The PDK used here is ASAP7 with modified .lib files: the timing, capacitance and power values were changed, while the .lef, .gds and wire RC files are unchanged. All results below are for the modified .lib, and differ from what the original PDK gives.

**src/rtl/button_press_classifier.sv**
```systemverilog
// Classifies debounced button gestures as short, long or double presses.
// While a long press is held it also emits periodic auto-repeat ticks.
module button_press_classifier #(
    parameter int LONG_CYCLES   = 8,
    parameter int GAP_CYCLES    = 5,
    parameter int REPEAT_CYCLES = 4,
    parameter bit REPEAT_EN     = 1'b1,
    parameter int CNT_W         = 8
) (
    input  logic clk,
    input  logic reset,
    input  logic db_level,
    input  logic db_tick,
    output logic short_press,
    output logic long_press,
    output logic double_press,
    output logic repeat_tick,
    output logic busy
);

    typedef enum logic [2:0] {
        IDLE,
        PRESS1,
        WAIT2,
        PRESS2,
        LONG_HELD
    } state_e;

    localparam logic [CNT_W-1:0] LONG_LAST   = CNT_W'(LONG_CYCLES - 1);
    localparam logic [CNT_W-1:0] GAP_LAST    = CNT_W'(GAP_CYCLES - 1);
    localparam logic [CNT_W-1:0] REPEAT_LAST = CNT_W'(REPEAT_CYCLES);
    localparam logic [CNT_W-1:0] CNT_ONE     = CNT_W'(1);

    state_e           state;
    logic [CNT_W-1:0] cnt;

    always_ff @(posedge clk or posedge reset) begin
        if (reset) begin
            state        <= IDLE;
            cnt          <= '0;
            short_press  <= 1'b0;
            long_press   <= 1'b0;
            double_press <= 1'b0;
            repeat_tick  <= 1'b0;
        end else begin
            // NOTE: pulses default low here so every branch below only raises the one it owns.
            short_press  <= 1'b0;
            long_press   <= 1'b0;
            double_press <= 1'b0;
            repeat_tick  <= 1'b0;

            case (state)
                IDLE: begin
                    if (db_tick) begin
                        state <= PRESS1;
                        cnt   <= CNT_ONE;
                    end
                end

                PRESS1: begin
                    if (!db_level) begin
                        state <= WAIT2;
                        cnt   <= CNT_ONE;
                    end else if (cnt == LONG_LAST) begin
                        state      <= LONG_HELD;
                        cnt        <= CNT_ONE;
                        long_press <= 1'b1;
                    end else begin
                        cnt <= cnt + CNT_ONE;
                    end
                end

                WAIT2: begin
                    // A second tick beats the gap timeout when both land together.
                    if (db_tick) begin
                        state        <= PRESS2;
                        double_press <= 1'b1;
                    end else if (cnt == GAP_LAST) begin
                        state       <= IDLE;
                        short_press <= 1'b1;
                    end else begin
                        cnt <= cnt + CNT_ONE;
                    end
                end

                PRESS2: begin
                    if (!db_level) begin
                        state <= IDLE;
                    end
                end

                LONG_HELD: begin
                    if (!db_level) begin
                        state <= IDLE;
                    end else if (cnt == REPEAT_LAST) begin
                        cnt         <= CNT_ONE;
                        repeat_tick <= REPEAT_EN;
                    end else begin
                        cnt <= cnt + CNT_ONE;
                    end
                end

                default: begin
                    state <= IDLE;
                    cnt   <= '0;
                end
            endcase
        end
    end

    assign busy = (state != IDLE);

endmodule

```
**config.mk**
```make
export PLATFORM = asap7
export DESIGN_NAME = button_press_classifier
export DESIGN_NICKNAME = d
export VERILOG_FILES = /design/src/rtl/button_press_classifier.sv
export SDC_FILE = /design/constraint.sdc
export NUM_CORES = 1
export LEC_CHECK = 0
export ABC_AREA = 1
export BC_NLDM_LIB_FILES = /design/modified/asap7sc7p5t_AO_RVT_FF_nldm_211120.lib /design/modified/asap7sc7p5t_INVBUF_RVT_FF_nldm_220122.lib /design/modified/asap7sc7p5t_OA_RVT_FF_nldm_211120.lib /design/modified/asap7sc7p5t_SIMPLE_RVT_FF_nldm_211120.lib /design/modified/asap7sc7p5t_SEQ_RVT_FF_nldm_220123.lib
export BUFFER_PORTS_ARGS = -buffer_cell BUFx2_ASAP7_75t_R
export CORE_ASPECT_RATIO = 0.6
export CORE_UTILIZATION = 60
export CORNER = BC
export DETAILED_ROUTE_END_ITERATION = 8
export PLACE_DENSITY = 0.89
export SETUP_SLACK_MARGIN = 20.0
export SLEW_MARGIN = 20
export SYNTH_ARGS = -nofsm -noshare
export SYNTH_HDL_FRONTEND = slang
export SYNTH_SLANG_ARGS = --single-unit
```
**constraint.sdc**
```tcl
# times in ps, capacitances in fF
create_clock -name clk -period 314 [get_ports clk]
set_clock_uncertainty 20 [all_clocks]
set_input_delay 47.1 -clock clk [delete_from_list [all_inputs] [get_ports clk]]
set_output_delay 47.1 -clock clk [all_outputs]
set_load 3 [all_outputs]
```
**asap7_excerpts/config.mk**
```make
# From asap7/config.mk (excerpt)
# A value set with ?= is a default, which the design's own settings replace.
export DONT_USE_CELLS          = *x1p*_ASAP7* *xp*_ASAP7*
export DONT_USE_CELLS          += SDF* ICG*
export PLACE_DENSITY ?= 0.60
export MIN_ROUTING_LAYER       ?= M2
export MIN_CLK_ROUTING_LAYER   ?= M4
export MAX_ROUTING_LAYER       ?= M7
```
**asap7_excerpts/tech.lef**
```lef
# From asap7/lef/asap7_tech_1x_201209.lef (excerpt)
LAYER M1
  TYPE ROUTING ;
  DIRECTION VERTICAL ;
  PITCH 0.036 ;
  WIDTH 0.018 ;
END M1
LAYER M2
  TYPE ROUTING ;
  DIRECTION HORIZONTAL ;
  WIDTH 0.018 ;
  PITCH 0.045 0.036 ;
END M2
LAYER M3
  TYPE ROUTING ;
  DIRECTION VERTICAL ;
  PITCH 0.036 ;
  WIDTH 0.018 ;
END M3
LAYER M4
  TYPE ROUTING ;
  DIRECTION HORIZONTAL ;
  PITCH 0.048 ;
  WIDTH 0.024 ;
END M4
LAYER M5
  TYPE ROUTING ;
  DIRECTION VERTICAL ;
  PITCH 0.048 ;
  WIDTH 0.024 ;
END M5
LAYER M6
  TYPE ROUTING ;
  DIRECTION HORIZONTAL ;
  PITCH 0.064 ;
  WIDTH 0.032 ;
END M6
LAYER M7
  TYPE ROUTING ;
  DIRECTION VERTICAL ;
  PITCH 0.064 ;
  WIDTH 0.032 ;
  TYPE ROUTING ;
  DIRECTION VERTICAL ;
END M7
# From asap7/lef/asap7sc7p5t_28_R_1x_220121a.lef (excerpt)
SITE asap7sc7p5t
  CLASS CORE ;
  SIZE 0.054 BY 0.270 ;
END asap7sc7p5t
```
**asap7_excerpts/setRC.tcl**
```tcl
# From asap7/setRC.tcl (excerpt)
# Resistance in kohm and capacitance in fF, per um of wire. Final timing uses extracted values instead.
set_layer_rc -layer M2 -resistance 4.62311E-02 -capacitance 1.84542E-01
set_layer_rc -layer M3 -resistance 3.63251E-02 -capacitance 1.53955E-01
set_layer_rc -layer M4 -resistance 2.03083E-02 -capacitance 1.89434E-01
set_layer_rc -layer M5 -resistance 1.93005E-02 -capacitance 1.71593E-01
set_layer_rc -layer M6 -resistance 1.18619E-02 -capacitance 1.76146E-01
set_layer_rc -layer M7 -resistance 1.25311E-02 -capacitance 1.47030E-01
set_wire_rc -signal -resistance 3.23151E-02 -capacitance 1.73323E-01
set_wire_rc -clock -resistance 5.13971E-02 -capacitance 1.44549E-01
```
**asap7_excerpts/modified/cells.lib**
```liberty
/* modified .lib: these are not the original PDK's values */
/* Excerpt of the modified library that the flow read. It holds, for a selection of cell families,
   the type with the most instances after synthesis (run 1). Some cells of the worst setup path
   after layout (run 1) are included. Some of that path's arcs have their delay table, with only the
   index points near the path's slews and loads. The other tables are samples, cut to their first
   index points. All files have the units and conditions of the first. Everything else is left out.
   */
/* /design/modified/asap7sc7p5t_AO_RVT_FF_nldm_211120.lib (modified) */
library (asap7sc7p5t_AO_RVT_FF_nldm_211120) {
  delay_model : table_lookup;
  capacitive_load_unit (1,ff);
  leakage_power_unit : "1pW";
  time_unit : "1ps";
  voltage_unit : "1V";
  nom_voltage : 0.77;
  lu_table_template (delay_template_7x7_x1) {
    variable_1 : input_net_transition;
    variable_2 : total_output_net_capacitance;
  }
  cell (AOI21x1_ASAP7_75t_R) {
    area : 0.11664;
    leakage_power () {
      value : 63.0182;
    }
    pin (Y) {
      direction : output;
      function : "(!A1 * !B) + (!A2 * !B)";
      max_capacitance : 23.04;
      timing () {
        related_pin : "A1";
        timing_sense : negative_unate;
        timing_type : combinational;
        cell_rise (delay_template_7x7_x1) {
          index_1 ("5, 10, 20");
          index_2 ("0.36, 0.72, 1.44");
          values ( \
            "7.34081, 8.61538, 11.0439", \
            "8.49727, 9.91419, 12.3847", \
            "10.0795, 11.711, 14.6238" \
          );
        }
      }
    }
    pin (A1) {
      direction : input;
      capacitance : 1.45055;
      rise_capacitance : 1.43124;
      fall_capacitance : 1.45055;
    }
    pin (A2) {
      direction : input;
      capacitance : 1.27503;
      rise_capacitance : 1.27394;
      fall_capacitance : 1.27503;
    }
    pin (B) {
      direction : input;
      capacitance : 1.4527;
      rise_capacitance : 1.4527;
      fall_capacitance : 1.44978;
    }
  }
}
/* /design/modified/asap7sc7p5t_INVBUF_RVT_FF_nldm_220122.lib (modified) */
library (asap7sc7p5t_INVBUF_RVT_FF_nldm_211120) {
  lu_table_template (delay_template_7x7_x1) {
    variable_1 : input_net_transition;
    variable_2 : total_output_net_capacitance;
  }
  cell (BUFx12f_ASAP7_75t_R) {
    area : 0.26244;
    leakage_power () {
      value : 276.586;
    }
    pin (Y) {
      direction : output;
      function : "A";
      max_capacitance : 368.64;
    }
    pin (A) {
      direction : input;
      capacitance : 3.30422;
      rise_capacitance : 3.30422;
      fall_capacitance : 3.29808;
    }
  }
  cell (BUFx2_ASAP7_75t_R) {
    area : 0.0729;
    pin (Y) {
      direction : output;
      function : "A";
      max_capacitance : 92.16;
      timing () {
        related_pin : "A";
        timing_sense : positive_unate;
        timing_type : combinational;
        cell_rise (delay_template_7x7_x1) {
          index_1 ("20, 40");
          index_2 ("1.44, 2.88, 5.76");
          values ( \
            "23.0954, 26.1903, 31.7161", \
            "28.1039, 31.2984, 36.8424" \
          );
        }
      }
    }
    pin (A) {
      direction : input;
      capacitance : 0.732843;
      rise_capacitance : 0.732843;
      fall_capacitance : 0.732417;
    }
  }
  cell (INVx1_ASAP7_75t_R) {
    area : 0.04374;
    leakage_power () {
      value : 18.9174;
    }
    pin (Y) {
      direction : output;
      function : "!A";
      max_capacitance : 46.08;
      timing () {
        related_pin : "A";
        timing_sense : negative_unate;
        timing_type : combinational;
        cell_fall (delay_template_7x7_x1) {
          index_1 ("20, 40, 80");
          index_2 ("1.44, 2.88, 5.76");
          values ( \
            "9.85539, 13.9281, 20.6117", \
            "12.6262, 18.1335, 26.4324", \
            "16.0292, 23.3004, 34.5581" \
          );
        }
      }
    }
    pin (A) {
      direction : input;
      capacitance : 0.738413;
      rise_capacitance : 0.738372;
      fall_capacitance : 0.738413;
    }
  }
}
/* /design/modified/asap7sc7p5t_OA_RVT_FF_nldm_211120.lib (modified) */
library (asap7sc7p5t_OA_RVT_FF_nldm_211120) {
  lu_table_template (delay_template_7x7_x1) {
    variable_1 : input_net_transition;
    variable_2 : total_output_net_capacitance;
  }
  cell (OAI21x1_ASAP7_75t_R) {
    area : 0.11664;
    leakage_power () {
      value : 68.6809;
    }
    pin (Y) {
      direction : output;
      function : "(!A1 * !A2) + (!B)";
      max_capacitance : 46.08;
      timing () {
        related_pin : "A1";
        timing_sense : negative_unate;
        timing_type : combinational;
        cell_rise (delay_template_7x7_x1) {
          index_1 ("5, 10");
          index_2 ("0.72, 1.44");
          values ( \
            "8.69147, 10.8756", \
            "10.4077, 12.5576" \
          );
        }
      }
    }
    pin (A1) {
      direction : input;
      capacitance : 1.68533;
      rise_capacitance : 1.68533;
      fall_capacitance : 1.66589;
    }
    pin (A2) {
      direction : input;
      capacitance : 1.46733;
      rise_capacitance : 1.46555;
      fall_capacitance : 1.46733;
    }
    pin (B) {
      direction : input;
      capacitance : 1.87529;
      rise_capacitance : 1.87445;
      fall_capacitance : 1.87529;
    }
  }
}
/* /design/modified/asap7sc7p5t_SIMPLE_RVT_FF_nldm_211120.lib (modified) */
library (asap7sc7p5t_SIMPLE_RVT_FF_nldm_250407) {
  lu_table_template (delay_template_7x7) {
    variable_1 : input_net_transition;
    variable_2 : total_output_net_capacitance;
  }
  power_lut_template (power_template_7x7) {
    variable_1 : input_transition_time;
    variable_2 : total_output_net_capacitance;
  }
  cell (AND2x2_ASAP7_75t_R) {
    area : 0.08748;
    cell_leakage_power : 34.728;
    leakage_power () {
      value : 34.728;
    }
    pin (Y) {
      direction : output;
      function : "(A * B)";
      max_capacitance : 92.16;
      timing () {
        related_pin : "A";
        timing_sense : positive_unate;
        timing_type : combinational;
        cell_rise (delay_template_7x7) {
          index_1 ("5, 10");
          index_2 ("1.44, 2.88, 5.76");
          values ( \
            "18.3248, 21.4625, 26.8751", \
            "19.5479, 22.6826, 28.0881" \
          );
        }
      }
    }
    pin (A) {
      direction : input;
      capacitance : 0.735185;
      rise_capacitance : 0.735185;
      fall_capacitance : 0.720507;
    }
    pin (B) {
      direction : input;
      capacitance : 0.750114;
      rise_capacitance : 0.748981;
      fall_capacitance : 0.750114;
    }
  }
  cell (MAJx2_ASAP7_75t_R) {
    area : 0.13122;
    cell_leakage_power : 52.9532;
    leakage_power () {
      value : 52.9532;
    }
    pin (Y) {
      direction : output;
      function : "(A * B) + (A * C) + (B * C)";
      max_capacitance : 92.16;
      timing () {
        related_pin : "A";
        timing_sense : positive_unate;
        timing_type : combinational;
        cell_rise (delay_template_7x7) {
          index_1 ("5, 10, 20");
          index_2 ("1.44, 2.88, 5.76");
          values ( \
            "16.4109, 18.9499, 23.2933", \
            "17.8372, 20.3722, 24.7051", \
            "20.6586, 23.1861, 27.5089" \
          );
        }
      }
    }
    pin (A) {
      direction : input;
      capacitance : 0.924125;
      rise_capacitance : 0.924125;
      fall_capacitance : 0.923696;
    }
    pin (B) {
      direction : input;
      capacitance : 1.75098;
      rise_capacitance : 1.73551;
      fall_capacitance : 1.75098;
    }
    pin (C) {
      direction : input;
      capacitance : 1.50788;
      rise_capacitance : 1.50431;
      fall_capacitance : 1.50788;
    }
  }
  cell (NAND2x1_ASAP7_75t_R) {
    area : 0.08748;
    cell_leakage_power : 50.3857;
    leakage_power () {
      value : 50.3857;
    }
    pin (Y) {
      direction : output;
      function : "(!A) + (!B)";
      max_capacitance : 46.08;
      timing () {
        related_pin : "B";
        timing_sense : negative_unate;
        timing_type : combinational;
        cell_rise (delay_template_7x7) {
          index_1 ("20, 40");
          index_2 ("2.88, 5.76");
          values ( \
            "20.0272, 29.0213", \
            "26.4467, 36.9883" \
          );
        }
      }
      internal_power () {
        related_pin : "B";
        rise_power (power_template_7x7) {
          index_1 ("5, 10, 20");
          index_2 ("0.72, 1.44");
          values ( \
            "0.401438, 0.438901", \
            "0.366135, 0.398638", \
            "0.353654, 0.373099" \
          );
        }
      }
    }
    pin (A) {
      direction : input;
      capacitance : 1.32715;
      rise_capacitance : 1.32715;
      fall_capacitance : 1.28573;
    }
    pin (B) {
      direction : input;
      capacitance : 1.32908;
      rise_capacitance : 1.3271;
      fall_capacitance : 1.32908;
    }
  }
  cell (NOR2x1_ASAP7_75t_R) {
    area : 0.08748;
    cell_leakage_power : 34.4047;
    leakage_power () {
      value : 34.4047;
    }
    pin (Y) {
      direction : output;
      function : "(!A * !B)";
      max_capacitance : 46.08;
      timing () {
        related_pin : "A";
        timing_sense : negative_unate;
        timing_type : combinational;
        cell_rise (delay_template_7x7) {
          index_1 ("5, 10, 20");
          index_2 ("0.72, 1.44");
          values ( \
            "6.72714, 8.60009", \
            "7.93548, 9.86821", \
            "9.49221, 11.7966" \
          );
        }
      }
      internal_power () {
        related_pin : "B";
        rise_power (power_template_7x7) {
          index_1 ("5, 10");
          index_2 ("0.72, 1.44, 2.88");
          values ( \
            "1.10728, 1.13287, 1.15345", \
            "1.07883, 1.10005, 1.12801" \
          );
        }
      }
    }
    pin (A) {
      direction : input;
      capacitance : 1.12212;
      rise_capacitance : 1.08433;
      fall_capacitance : 1.12212;
    }
    pin (B) {
      direction : input;
      capacitance : 1.13732;
      rise_capacitance : 1.13732;
      fall_capacitance : 1.1353;
    }
  }
  cell (OR2x2_ASAP7_75t_R) {
    area : 0.08748;
    cell_leakage_power : 70.4873;
    leakage_power () {
      value : 70.4873;
    }
    pin (Y) {
      direction : output;
      function : "(A) + (B)";
      max_capacitance : 92.16;
      timing () {
        related_pin : "A";
        timing_sense : positive_unate;
        timing_type : combinational;
        cell_rise (delay_template_7x7) {
          index_1 ("5, 10");
          index_2 ("1.44, 2.88, 5.76");
          values ( \
            "13.4267, 15.6407, 19.5436", \
            "14.8937, 17.102, 21.0122" \
          );
        }
      }
    }
    pin (A) {
      direction : input;
      capacitance : 0.740614;
      rise_capacitance : 0.724349;
      fall_capacitance : 0.740614;
    }
    pin (B) {
      direction : input;
      capacitance : 0.737934;
      rise_capacitance : 0.737934;
      fall_capacitance : 0.737198;
    }
  }
  cell (TIEHIx1_ASAP7_75t_R) {
    area : 0.04374;
    cell_leakage_power : 0.441071;
    leakage_power () {
      value : 0.441071;
    }
    pin (H) {
      direction : output;
      function : "1";
    }
  }
  cell (XOR2x2_ASAP7_75t_R) {
    area : 0.16038;
    cell_leakage_power : 121.444;
    leakage_power () {
      value : 121.444;
    }
    pin (Y) {
      direction : output;
      function : "(A * !B) + (!A * B)";
      max_capacitance : 92.16;
      timing () {
        related_pin : "A";
        timing_sense : non_unate;
        timing_type : combinational;
        cell_rise (delay_template_7x7) {
          index_1 ("5, 10");
          index_2 ("1.44, 2.88, 5.76");
          values ( \
            "34.5022, 38.3636, 44.9369", \
            "36.6938, 40.5614, 47.1333" \
          );
        }
      }
    }
    pin (A) {
      direction : input;
      capacitance : 1.10537;
      rise_capacitance : 1.01978;
      fall_capacitance : 1.10537;
    }
    pin (B) {
      direction : input;
      capacitance : 1.20073;
      rise_capacitance : 1.20073;
      fall_capacitance : 1.19347;
    }
  }
}
/* /design/modified/asap7sc7p5t_SEQ_RVT_FF_nldm_220123.lib (modified) */
library (asap7sc7p5t_SEQ_RVT_FF_nldm_220123) {
  lu_table_template (delay_template_7x7) {
    variable_1 : input_net_transition;
    variable_2 : total_output_net_capacitance;
  }
  power_lut_template (passive_power_template_7x1) {
    variable_1 : input_transition_time;
  }
  cell (DFFASRHQNx1_ASAP7_75t_R) {
    area : 0.37908;
    leakage_power () {
      value : 91.5221;
    }
    pin (QN) {
      direction : output;
      function : "IQN";
      max_capacitance : 46.08;
      timing () {
        related_pin : "CLK";
        timing_sense : non_unate;
        timing_type : rising_edge;
        cell_fall (delay_template_7x7) {
          index_1 ("20, 40");
          index_2 ("2.88, 5.76");
          values ( \
            "60.8079, 72.2687", \
            "65.7317, 77.2017" \
          );
        }
      }
    }
    pin (CLK) {
      direction : input;
      capacitance : 0.72957;
      rise_capacitance : 0.72957;
      fall_capacitance : 0.729289;
      internal_power () {
        when : "(!D * !RESETN * !SETN * !QN)";
        rise_power (passive_power_template_7x1) {
          index_1 ("5, 10");
          values ( \
            "0.391365, 0.385702" \
          );
        }
      }
    }
    pin (D) {
      direction : input;
      capacitance : 0.903972;
      rise_capacitance : 0.903972;
      fall_capacitance : 0.899741;
    }
    pin (RESETN) {
      direction : input;
      capacitance : 1.16422;
      rise_capacitance : 1.16422;
      fall_capacitance : 1.16044;
    }
    pin (SETN) {
      direction : input;
      capacitance : 1.68847;
      rise_capacitance : 1.68506;
      fall_capacitance : 1.68847;
    }
    ff (IQN,IQNN) {
      clear : "!SETN";
      clocked_on : "CLK";
      next_state : "!D";
      preset : "!RESETN";
    }
  }
}
```
The following results are with the modified .lib, not the original.
== After elaboration in Yosys (flattened, before gate mapping) ==
Cells that the tools add are included.

* Flip-flop bits (word level): 15
* Input port bits: 4

* $add $sub $neg: 1
* Equality and inequality tests: 13
* Mux-type cells: 25
* Bitwise logic cells: 1
* Reductions and logical operators: 5

{| class="wikitable"
|+ Operators with widths
! operator !! number
|-
| 8-bit two-way mux || 7
|-
| 8-bit one-hot mux with 5 select lines || 1
|-
| 3-bit two-way mux || 6
|-
| 8-bit by 3-bit == test with 1-bit output, second input constant || 2
|-
| 3-bit one-hot mux with 4 select lines || 1
|-
| 1-bit two-way mux || 10
|-
| 2-bit != test, second input constant || 5
|-
| 8-bit by 1-bit adder with 8-bit output, second input constant || 1
|-
| 3-bit by 2-bit == test with 1-bit output, second input constant || 2
|-
| 3-bit != test, second input constant || 2
|-
| 5-bit AND reduction || 1
|-
| 4-bit AND reduction || 1
|-
| 3-bit by 1-bit == test with 1-bit output, second input constant || 1
|-
| 3-bit == test, second input constant || 1
|-
| 3-bit logical NOT || 1
|-
| 3-bit nonzero test || 1
|-
| 2-bit OR reduction || 1
|-
| 1-bit NOT || 1
|}

== Longest topological paths before layout ==
Gate-level depths: netlist (run 1).

* Depth in word-level cells: 4
* Depth in mapped cells: 11
* Depth with buffers taken out: 10

== Worst setup path before layout (run 1) ==
Ideal clock, no wire load.

* Path type: flip-flop to flip-flop
* From: register state[2]
* To: register cnt[7]
* Arrival: 227.8 ps
* Data required time: 276.6 ps
* Setup slack: 48.9 ps
* Stages on the path, launching flop included: 11
* Buffers on the path: 1
* Period minus slack after synthesis: 265.1 ps
* Path through: DFFASRHQNx1 -> NAND2x2 -> NOR2x1 -> INVx2 -> NOR3x2 -> NOR2x2 -> INVx5 -> BUFx12f -> NOR3x2 -> NOR2x2 -> INVx2

* Cells in the longest elaborated chain, start to end: 3

{| class="wikitable"
|+ Ends and longest elaborated chain
! what !! line !! RTL
|-
| start: declaration || 34 || <nowiki>state_e state;</nowiki>
|-
| start signal: assignment || 39 || <nowiki>state <= IDLE;</nowiki>
|-
| start signal: assignment || 55 || <nowiki>state <= PRESS1;</nowiki>
|-
| start signal: assignment || 62 || <nowiki>state <= WAIT2;</nowiki>
|-
| 3-bit by 2-bit == test with 1-bit output, or another cell as far along || 52 || <nowiki>case (state)</nowiki>
|-
| 2-bit != test (no source line) / 1-bit NOT (equally long branches) || -- ||
|-
| 5-bit AND reduction (no source line) || -- ||
|-
| end signal: assignment || 69 || <nowiki>cnt <= cnt + CNT_ONE;</nowiki>
|-
| end signal: assignment || 82 || <nowiki>cnt <= cnt + CNT_ONE;</nowiki>
|-
| end signal: assignment || 99 || <nowiki>cnt <= cnt + CNT_ONE;</nowiki>
|-
| end: declaration || 35 || <nowiki>logic [CNT_W-1:0] cnt;</nowiki>
|}

Several ways; a longest one is shown, not always the timed one.
A chain may end at the register's enable or synchronous reset.

== Final worst setup path (run 1) ==
* From: register state[2]
* To: output busy

* Cells in the longest elaborated chain, start to end: 1

{| class="wikitable"
|+ Ends and longest elaborated chain
! what !! line !! RTL
|-
| 3-bit nonzero test || 111 || <nowiki>assign busy = (state != IDLE);</nowiki>
|-
| end: declaration || 18 || <nowiki>output logic busy</nowiki>
|}

Every way passes these cells.

== The excerpt's cells in the synthesized netlist (run 1) ==
{| class="wikitable"
|+ Cells by type
! library cell !! number !! area of all instances (µm²)
|-
| NOR2x1 || 27 || 2.362
|-
| INVx1 || 19 || 0.831
|-
| DFFASRHQNx1 || 15 || 5.686
|-
| NAND2x1 || 12 || 1.050
|-
| OAI21x1 || 8 || 0.933
|-
| AOI21x1 || 7 || 0.816
|-
| OR2x2 || 3 || 0.262
|-
| XOR2x2 || 2 || 0.321
|-
| AND2x2 || 2 || 0.175
|-
| BUFx12f || 1 || 0.262
|-
| MAJx2 || 1 || 0.131
|-
| TIEHIx1 || 1 || 0.044
|-
| types not in the excerpt (13) || 42 || 5.540
|-
| all cells || 140 || 18.415
|}

== Worst setup path after layout (run 1), arc by arc ==
Extracted parasitics: loads include the wires, and delays are computed at the effective capacitance, not at the whole load.

* Path type: flip-flop to output port
* Clock arrival at the launching flip-flop: 49.6 ps

{| class="wikitable"
|+ Arcs
! library cell !! arc !! edges !! wire delay to the input (ps) !! input transition (ps) !! load (fF) !! arc delay (ps) !! output arrival (ps)
|-
| DFFASRHQNx1 || CLK to QN || rise to fall || 0.0 || 36.3 || 4.06 || 69.3 || 118.9
|-
| NAND2x2 || B to Y || fall to rise || 0.4 || 40.5 || 5.18 || 25.1 || 144.4
|-
| INVx1 || A to Y || rise to fall || 0.5 || 31.3 || 5.06 || 21.6 || 166.5
|-
| NAND2x1 || B to Y || fall to rise || 0.5 || 31.6 || 2.98 || 24.0 || 191.0
|-
| BUFx2 || A to Y || rise to rise || 0.2 || 34.4 || 3.16 || 30.3 || 221.6
|}

* Arrival: 221.8 ps
* Data required time: 246.9 ps
* Setup slack: 25.1 ps

The following results are with the modified .lib, not the original.
==> results of run 1 <==
==> metrics by stage <==
stage                     cell area (µm²)  hold slack, ps  setup slack (ps)  util [%]
after floorplan                      19.0            37.0              48.9         -
after global placement               20.2            50.1              44.3      70.4
after detailed placement             20.2            52.5              37.4      70.4
after CTS                            20.6           0.387              27.0      72.0
after global routing                 20.6            1.21              20.3      72.0
final                                20.6            1.23              25.1      72.0
==> Yosys cell counts <==
cell	count
NOR2x1	27
INVx1	19
DFFASRHQNx1	15
NAND2x1	12
NAND2x2	8
OAI21x1	8
AOI21x1	7
NOR3x1	7
INVx2	6
NOR2x2	5
AO21x1	3
NOR3x2	3
OR2x2	3
AND2x2	2
INVx3	2
OA21x2	2
OR3x1	2
XOR2x2	2
AND4x1	1
BUFx12f	1
BUFx6f	1
INVx5	1
MAJx2	1
NAND3x1	1
TIEHIx1	1
==> where the power goes <==
group | switching [µW] | internal [µW]
clock network | 32.8 | 23.3
logic | 212 | 134
registers | 14.4 | 78.7
total | 259 | 236
==> cell usage in the layout (no fill, tap or decap) <==
master       count
INVx5            1
AND2x2           2
NOR3x2           3
NOR3x1           7
TIEHIx1         15
BUFx3            3
AND4x1           1
AOI21x1          7
OA21x2           2
DFFASRHQNx1     15
OR3x1            2
INVx1           19
BUFx2           11
MAJx2            1
NAND2x1         12
NAND2x2          8
NAND3x1          1
NOR2x1          27
OR2x2            3
OAI21x1          8
XOR2x2           2
AO21x1           3
INVx2            6
INVx3            3
NOR2x2           5
==> worst min path at each step <==
stage / start / endpoint / slack (ps)
finish: reset / repeat_tick / 1
global route: reset / short_press / 1
CTS: reset / state[2] / 0.4
detailed placement: cnt[6] / cnt[6] / 52
global placement: cnt[6] / cnt[6] / 50
floorplan: reset / cnt[0] / 37
==> what timing repair did <==
| item | CTS | global route |
|---|---|---|
| endpoints found under the setup margin | 1 | 0 |
| endpoints found under the hold margin | 0 | 0 |
| setup buffers | 2 | 0 |
==> sequential cells by signal, indices dropped and copies added (netlist names) <==
| name | cells |
|---|---|
| double_press | 1 |
| repeat_tick | 1 |
| short_press | 1 |
| state | 3 |
| cnt | 8 |
| long_press | 1 |
==> layer usage <==
metal  share of wire (%)  up-vias  wire [µm]
M1                     -      461          -
M4                    11        6         31
M3                    44       64        125
M6                     0        0          0
M7                     0        -          0
M5                   1.8        0          5
M2                    43      630        123
==> final cells by class <==
type	instances	area, µm²	share of cell area [%]
clock buffer	3	0.219	1.06
tap	30	0.875	4.24
sequential	15	5.69	27.6
tie	15	0.656	3.18
inverter	28	1.43	6.93
clock inverter	1	0.0729	0.353
multi-input combinational	94	10.8	52.6
timing repair buffer	11	0.846	4.10
==> cells by family (layout without fill, tap and decap cells) <==
family	after synthesis	after routing	share of synthesized area, %
DFF	15	15	30.9
buffers and inverters	30	43	9.98
and+or+nand+nor	71	71	44.4
adders and majority gates	1	1	0.713
other	1	15	0.238
AOI/OAI and AO/OA	20	20	12.0
xor gates and xnor gates	2	2	1.74
==> reports/metrics.cfg, run 1 <==
[placed_design]
numPortBuffers = 8
post-place-cells = 191
gp_congestion = 0.491
hpwlAfterDp_um = 243

[yosys]
synth_cell_types = 25
syn_area_um2 = 18.4
syn_inst = 140
synth_seq_cells = 15
yosysTopAreaCellShare_pct = 30.9
syn_area_per_cell_um2 = 0.132
synth_area_leaders = DFFASRHQNx1 (31%), NOR2x1 (13%), NAND2x2 (6.3%), NOR3x1 (6.1%), NAND2x1 (5.7%)
synth_warnings = 1
ys_seq_area_share_pct = 30.9
yosys.area.top_type = DFFASRHQNx1

[timing]
period_share_pct = 92.0
relSlewSlack_pct = 59.2
rsz0062_at_grt = no
slew_violations = 0
final_hold_viol_count = 0
max_freq_ghz = 3.46
fin_crit_ps = 289
worstMarginPinSlew_ps = 130
final-setup-viol-count = 0
tns_ps = 0

[die]
start_util_pct = 64.3
rows = 15
die_y_um = 6.29
dieArea_um2 = 57.6
io_pins = 9
core_area_um2 = 28.6
die_x_um = 9.15

[routing]
vias = 1161
antenna_left = 0
drcViolationCount = 0
wl_um = 284
vias_per_cell = 5.89
drt_iter0_drc = 14
firstDrtPassIters = 2
detail_route.wl_per_cell_um = 1.44

[layout]
num-fill-cells = 160
areaGrowthSynthToFinish_pct = 12.0
n_antenna_cell = 0
final_layout_size_suffix_gt1_share_pct = 29.9
final_cells = 197
layout.nets = 172

[critical_path]
r2r_cells = 10
critPathTopFamily = flip-flops
critPathLaunch = state[2]
required_ps = 247
worstPathArrival_ps = 222
crit_path_start_kind = flip-flop
crit_type = reg -> out
critPathMaxFanout = 4
crit_end = busy
crit_slowest_cell = DFFASRHQNx1
cp_cell_sequence = NAND2x2 -> INVx1 -> NAND2x1 -> BUFx2
r2r_end = cnt[6]
r2r_start = state[0]
endpoint_kind = primary output
cp.depth = 4
r2r_slack_ps = 35
slowest_delay_ps = 69
crit_buf_inv = 2

[grt]
grt_pass1_wl_um = 474
grt_use_m4_pct = 2.01
globalRoutem2Util_pct = 16.6
grt_pass1_vias = 1035
grt_overflow = 0
grt_max_degree = 16
gr-usage-m3_pct = 10.7
busiest_layer = M2
grt.total_usage_pct = 6.33

[run_status]
status = completed

[pwr]
power_leakage_uw = 0.00689
pwr_density_cell_mw_per_mm2 = 24000
total_power_uw = 495
vdd_drop_max_v = 0.00534

[clock_network]
cts_hold_buf = 0
clk_latency_ps = 50
cts.sinks = 15
htreeDepth = 1
postCtsResizedCells = 0
cts_buffers = 3
ctsRootBufferMaster = BUFx2
clockBufferDepth = 2
cts_tree = done
path_clk_slew_ps = 36

[run]
maxCapViolCount = 0

[worst_hold_path]
min_path_type = in -> async

Power figures use the tool's default switching activity.
==> run 2: changes to the inputs <==
--- a/config.mk
+++ b/config.mk
@@ -8,11 +8,10 @@
 export ABC_AREA = 1
 export BC_NLDM_LIB_FILES = /design/modified/asap7sc7p5t_AO_RVT_FF_nldm_211120.lib /design/modified/asap7sc7p5t_INVBUF_RVT_FF_nldm_220122.lib /design/modified/asap7sc7p5t_OA_RVT_FF_nldm_211120.lib /design/modified/asap7sc7p5t_SIMPLE_RVT_FF_nldm_211120.lib /design/modified/asap7sc7p5t_SEQ_RVT_FF_nldm_220123.lib
 export BUFFER_PORTS_ARGS = -buffer_cell BUFx2_ASAP7_75t_R
-export CORE_ASPECT_RATIO = 0.6
 export CORE_UTILIZATION = 60
 export CORNER = BC
 export DETAILED_ROUTE_END_ITERATION = 8
-export PLACE_DENSITY = 0.89
+export PLACE_DENSITY = 0.81
 export SETUP_SLACK_MARGIN = 20.0
 export SLEW_MARGIN = 20
 export SYNTH_ARGS = -nofsm -noshare
The following results are with the modified .lib, not the original.
==> reports/metrics.cfg, run 2 (same netlist as run 1, synthesis figures left out) <==
[critical_path]
required_ps = 247  ; about the same
critPathMaxFanout = 4  ; unchanged
r2r_start = state[0]
crit_type = reg -> out
r2r_end = cnt[6]
critPathTopFamily = flip-flops
worstPathArrival_ps = 216  ; -6 ps
r2r_slack_ps = 38  ; +4 ps
crit_buf_inv = 2  ; unchanged
critPathLaunch = state[2]
endpoint_kind = primary output
crit_slowest_cell = DFFASRHQNx1
slowest_delay_ps = 68  ; about the same
cp_cell_sequence = NAND2x2 -> INVx1 -> NAND2x1 -> BUFx2
crit_path_start_kind = flip-flop
r2r_cells = 10  ; unchanged

[layout]
final_util_pct = 70.3  ; -1.7 points
num-fill-cells = 150  ; -6.3%
top_register = cnt
largest_register_ffs = 8  ; unchanged
layout_commonest_cell = NOR2x1
final_cell_mix = NOR2x1 (27), INVx1 (19), DFFASRHQNx1 (15), TIEHIx1 (15)
areaGrowthSynthToFinish_pct = 13.6
top_regs = cnt x8, state x3
final_layout_size_suffix_gt1_share_pct = 29.9  ; unchanged
n_antenna_cell = 0  ; unchanged
layout.nets = 172  ; unchanged

[grt]
grt_pass1_wl_um = 478  ; +0.84%
grt_overflow = 0  ; unchanged
grt_pass1_vias = 1109  ; +7.1%
grt.total_usage_pct = 6.42  ; +0.084 points
grt_max_degree = 16  ; unchanged

[die]
die_y_um = 7.54  ; +20%
io_pins = 9  ; unchanged
start_util_pct = 61.9  ; -2.4 points
dieArea_um2 = 56.8  ; -1.3%
die_x_um = 7.54  ; -18%
rows = 20  ; +5
core_area_um2 = 29.7  ; +3.8%

[routing]
vias_per_cell = 5.51  ; -6.5%
drt_iter0_drc = 17  ; +3
highest_layer = M5
wl_um = 272  ; -4.2%
antenna_left = 0  ; unchanged
m4_length_um = 28  ; -9.7%
firstDrtPassIters = 2  ; unchanged
drcViolationCount = 0  ; unchanged
wl_m3_um = 134  ; +7.2%
vias = 1141  ; -1.7%
detail_route.wl_per_cell_um = 1.31  ; -8.9%
wl_m2_um = 103  ; -16%

[clock_network]
clockBufferDepth = 2  ; unchanged
path_clk_slew_ps = 34  ; -2 ps
cts_buffers = 3  ; unchanged
cts_hold_buf = 0  ; unchanged
cts_tree = done
ctsRootBufferMaster = BUFx2
cts.sinks = 15  ; unchanged
clk_latency_ps = 48  ; -2 ps
htreeDepth = 1  ; unchanged

[timing]
max_freq_ghz = 3.54  ; +2.2%
relSlewSlack_pct = 62.5  ; +3.2 points
fin_crit_ps = 283  ; -6.09 ps
hold_ws_ps = 0.362  ; -0.871 ps
period_share_pct = 90.1  ; -1.9 points
worstMarginPinSlew_ps = 120  ; -10.3 ps
slew_violations = 0  ; unchanged
final_hold_viol_count = 0  ; unchanged
rsz0062_at_grt = no
final-setup-viol-count = 0  ; unchanged
tns_ps = 0  ; unchanged

[worst_hold_path]
min_path_type = in -> async

[pwr]
vdd_drop_max_v = 0.0128  ; +140%
power_leakage_uw = 0.00689  ; about the same
total_power_uw = 495  ; about the same
pwr_density_cell_mw_per_mm2 = 23700  ; -1.4%

[placed_design]
hpwlAfterDp_um = 233  ; -4.3%
gp_congestion = 0.505  ; +2.9%
numPortBuffers = 8  ; unchanged

[run]
maxCapViolCount = 0  ; unchanged

[run_status]
status = completed

-- run 2: metal layers --
metal	up-vias	GRT usage (%)
M6	0	0
M5	0	1.69
M7	-	0
M3	56	13.3
M4	7	1.73
M1	460	-
M2	618	14.5
-- run 2: area by class of cell --
| type | instances | area (µm²) | share of cell area, % |
|---|---|---|---|
| Sequential cell | 15 | 5.69 | 27.2 |
| Timing Repair Buffer | 11 | 0.846 | 4.04 |
| Inverter | 28 | 1.43 | 6.83 |
| Tap cell | 40 | 1.17 | 5.57 |
| Multi-Input combinational cell | 94 | 10.8 | 51.8 |
| Tie cell | 15 | 0.656 | 3.14 |
| Clock buffer | 4 | 0.292 | 1.39 |
-- run 2: worst max-delay path by stage --
stage	to	depth (start not counted)
2_1_floorplan	cnt[7]	10
3_3_place_gp	cnt[6]	9
3_5_place_dp	cnt[6]	9
4_1_cts	busy	4
5_1_grt	busy	4
6_report	busy	4
-- run 2: per-stage QoR --
step           instance area [µm²]  setup WS (ps)  std cells
2_1_floorplan                 19.0           48.9        154
3_3_place_gp                  20.5           43.5        201
3_5_place_dp                  20.5           37.9        201
4_1_cts                       20.9           31.1        207
5_1_grt                       20.9           23.1        207
6_report                      20.9           31.2        207
-- run 2: repair_timing --
action | 4_1_cts | 5_1_grt
gates resized for setup | 0 | 0
setup endpoints to repair | 1 | 0
setup buffers | 2 | 0
hold endpoints to repair | 0 | 0
-- run 2: power breakdown --
| part | switching (µW) | total [µW] | internal [µW] |
|---|---|---|---|
| Combinational | 211 | 345 | 134 |
| Clock | 30.2 | 57.7 | 27.5 |
| Sequential | 13.7 | 92.4 | 78.7 |
==> run 3: changes to the inputs <==
--- a/config.mk
+++ b/config.mk
@@ -8,10 +8,12 @@
 export ABC_AREA = 1
 export BC_NLDM_LIB_FILES = /design/modified/asap7sc7p5t_AO_RVT_FF_nldm_211120.lib /design/modified/asap7sc7p5t_INVBUF_RVT_FF_nldm_220122.lib /design/modified/asap7sc7p5t_OA_RVT_FF_nldm_211120.lib /design/modified/asap7sc7p5t_SIMPLE_RVT_FF_nldm_211120.lib /design/modified/asap7sc7p5t_SEQ_RVT_FF_nldm_220123.lib
 export BUFFER_PORTS_ARGS = -buffer_cell BUFx2_ASAP7_75t_R
-export CORE_UTILIZATION = 60
+export CELL_PAD_IN_SITES_DETAIL_PLACEMENT = 0
+export CELL_PAD_IN_SITES_GLOBAL_PLACEMENT = 1
+export CORE_UTILIZATION = 48
 export CORNER = BC
 export DETAILED_ROUTE_END_ITERATION = 8
-export PLACE_DENSITY = 0.81
+export PLACE_DENSITY_LB_ADDON = 0.1
 export SETUP_SLACK_MARGIN = 20.0
 export SLEW_MARGIN = 20
 export SYNTH_ARGS = -nofsm -noshare
The following results are with the modified .lib, not the original.
==> reports/metrics.cfg, run 3 (same netlist as run 1, synthesis figures left out) <==
[die]
core_area_um2 = 36.6  ; +23%
die_x_um = 8.19  ; +8.7%
start_util_pct = 50.4  ; -12 points
io_pins = 9  ; unchanged
dieArea_um2 = 67.1  ; +18%
die_y_um = 8.19  ; +8.7%
rows = 22  ; +10%

[layout]
layout.nets = 174  ; +1.2%
final_layout_size_suffix_gt1_share_pct = 30.8  ; +0.83 points
top_register = cnt
areaGrowthSynthToFinish_pct = 15.4
layout_commonest_cell = NOR2x1
largest_register_ffs = 8  ; unchanged
num-fill-cells = 181  ; +21%
n_antenna_cell = 0  ; unchanged
top_regs = cnt x8, state x3
final_cell_mix = NOR2x1 (27), INVx1 (19), DFFASRHQNx1 (15), TIEHIx1 (15), BUFx2 (13)
final_cells = 213  ; +2.9%

[routing]
detail_route.wl_per_cell_um = 1.36  ; +3.6%
vias = 1148  ; +0.61%
antenna_left = 0  ; unchanged
firstDrtPassIters = 1  ; -1
drcViolationCount = 0  ; unchanged
vias_per_cell = 5.39  ; -2.2%
drt_iter0_drc = 0  ; -17
wl_um = 290  ; +6.6%

[grt]
grt_pass1_wl_um = 479  ; +0.21%
grt_max_degree = 16  ; unchanged
grt_pass1_vias = 1088  ; -1.9%
grt.total_usage_pct = 5.66  ; -0.75 points
grt_overflow = 0  ; unchanged

[timing]
relSlewSlack_pct = 60.6  ; -1.9 points
worst_slack_ps = 28.7  ; -2.44 ps
final-setup-viol-count = 0  ; unchanged
final_hold_viol_count = 0  ; unchanged
slew_violations = 0  ; unchanged
rsz0062_at_grt = no
fin_crit_ps = 285  ; +2.44 ps
hold_ws_ps = 10.9  ; +10.6 ps
worstMarginPinSlew_ps = 126  ; +6.05 ps
tns_ps = 0  ; unchanged
max_freq_ghz = 3.51  ; -0.86%
period_share_pct = 90.9  ; +0.78 points

[critical_path]
crit_path_start_kind = flip-flop
r2r_cells = 10  ; unchanged
r2r_start = state[0]
critPathLaunch = state[2]
crit_type = reg -> out
worstPathArrival_ps = 218  ; +2 ps
endpoint_kind = primary output
critPathMaxFanout = 4  ; unchanged
required_ps = 247  ; about the same

[pwr]
total_power_uw = 504  ; +1.8%
pwr_density_cell_mw_per_mm2 = 23700  ; +0.23%
power_leakage_uw = 0.00700  ; +1.6%
vdd_drop_max_v = 0.00478  ; -63%

[placed_design]
post-place-cells = 205  ; +2.0%
hpwlAfterDp_um = 230  ; -1.2%
numPortBuffers = 8  ; unchanged
dp_slack_ps = 29.4  ; -8.48 ps
gp_congestion = 0.506  ; about the same

[run_status]
status = completed

[run]
maxCapViolCount = 0  ; unchanged

[clock_network]
path_clk_slew_ps = 36  ; about the same
cts.sinks = 15  ; unchanged
htreeDepth = 1  ; unchanged
ctsRootBufferMaster = BUFx2
postCtsResizedCells = 0  ; unchanged
cts_buffers = 3  ; unchanged
clk_latency_ps = 49  ; about the same
clockBufferDepth = 2  ; unchanged
cts_tree = done

[worst_hold_path]
hold_path_startpoint = db_tick
min_path_type = in -> reg
hold_depth = 3

run 3: cell count changes in the layout (fill, tap and decap cells not counted), sizes merged:
cell,before,now
BUF,15,17
run 3: report_power, final:
part           total, µW  internal (µW)  switching, µW  leakage (µW)
Sequential          94.7           78.7           16.0      0.000747
Clock               58.2           27.5           30.7     0.0000922
Combinational        352            142            209       0.00616
run 3: per-layer routing:
layer	global-route usage (%)	wire length, µm	up-vias
M3	11.7	149	36
M5	2.45	10	0
M1	-	-	464
M2	12.3	116	637
M4	1.23	13	11
M7	0	0	-
M6	0	0	0
run 3: layout make-up:
class | count | area (µm²) | area share, %
clock buffers | 4 | 0.292 | 1.37
inverters | 28 | 1.43 | 6.72
multi-input cells | 94 | 10.8 | 51.0
flip-flops and latches | 15 | 5.69 | 26.7
well taps | 44 | 1.28 | 6.04
tie cells | 15 | 0.656 | 3.09
repair buffers | 13 | 1.06 | 5.01
run 3: timing repair:
action | in CTS | in global routing
hold buffers | 1 | 0
cloned | 0 | 0
setup endpoints to repair | 1 | 2
setup buffers | 2 | 1
endpoints found under the hold margin | 4 | 0
run 3: worst paths after layout:
check,endpoint,slack [ps]
max reg2reg,cnt[6],32
min,short_press,11
max,busy,29
min in group asynchronous,cnt[0],17
max in group asynchronous,cnt[6],228
min reg2reg,cnt[6],52
run 3: stage by stage:
step	instance area, µm²	utilization, %
floorplan	19.0	-
global placement	20.6	56.3
detailed placement	20.6	56.3
CTS	21.1	57.7
global route	21.3	58.1
finish	21.3	58.1
run 3: worst max-delay path, stage by stage, from the launching register on:
cell and delay (ps):
DFFASRHQNx1 68, NAND2x2 25, INVx1 21, NAND2x1 24, BUFx2 30
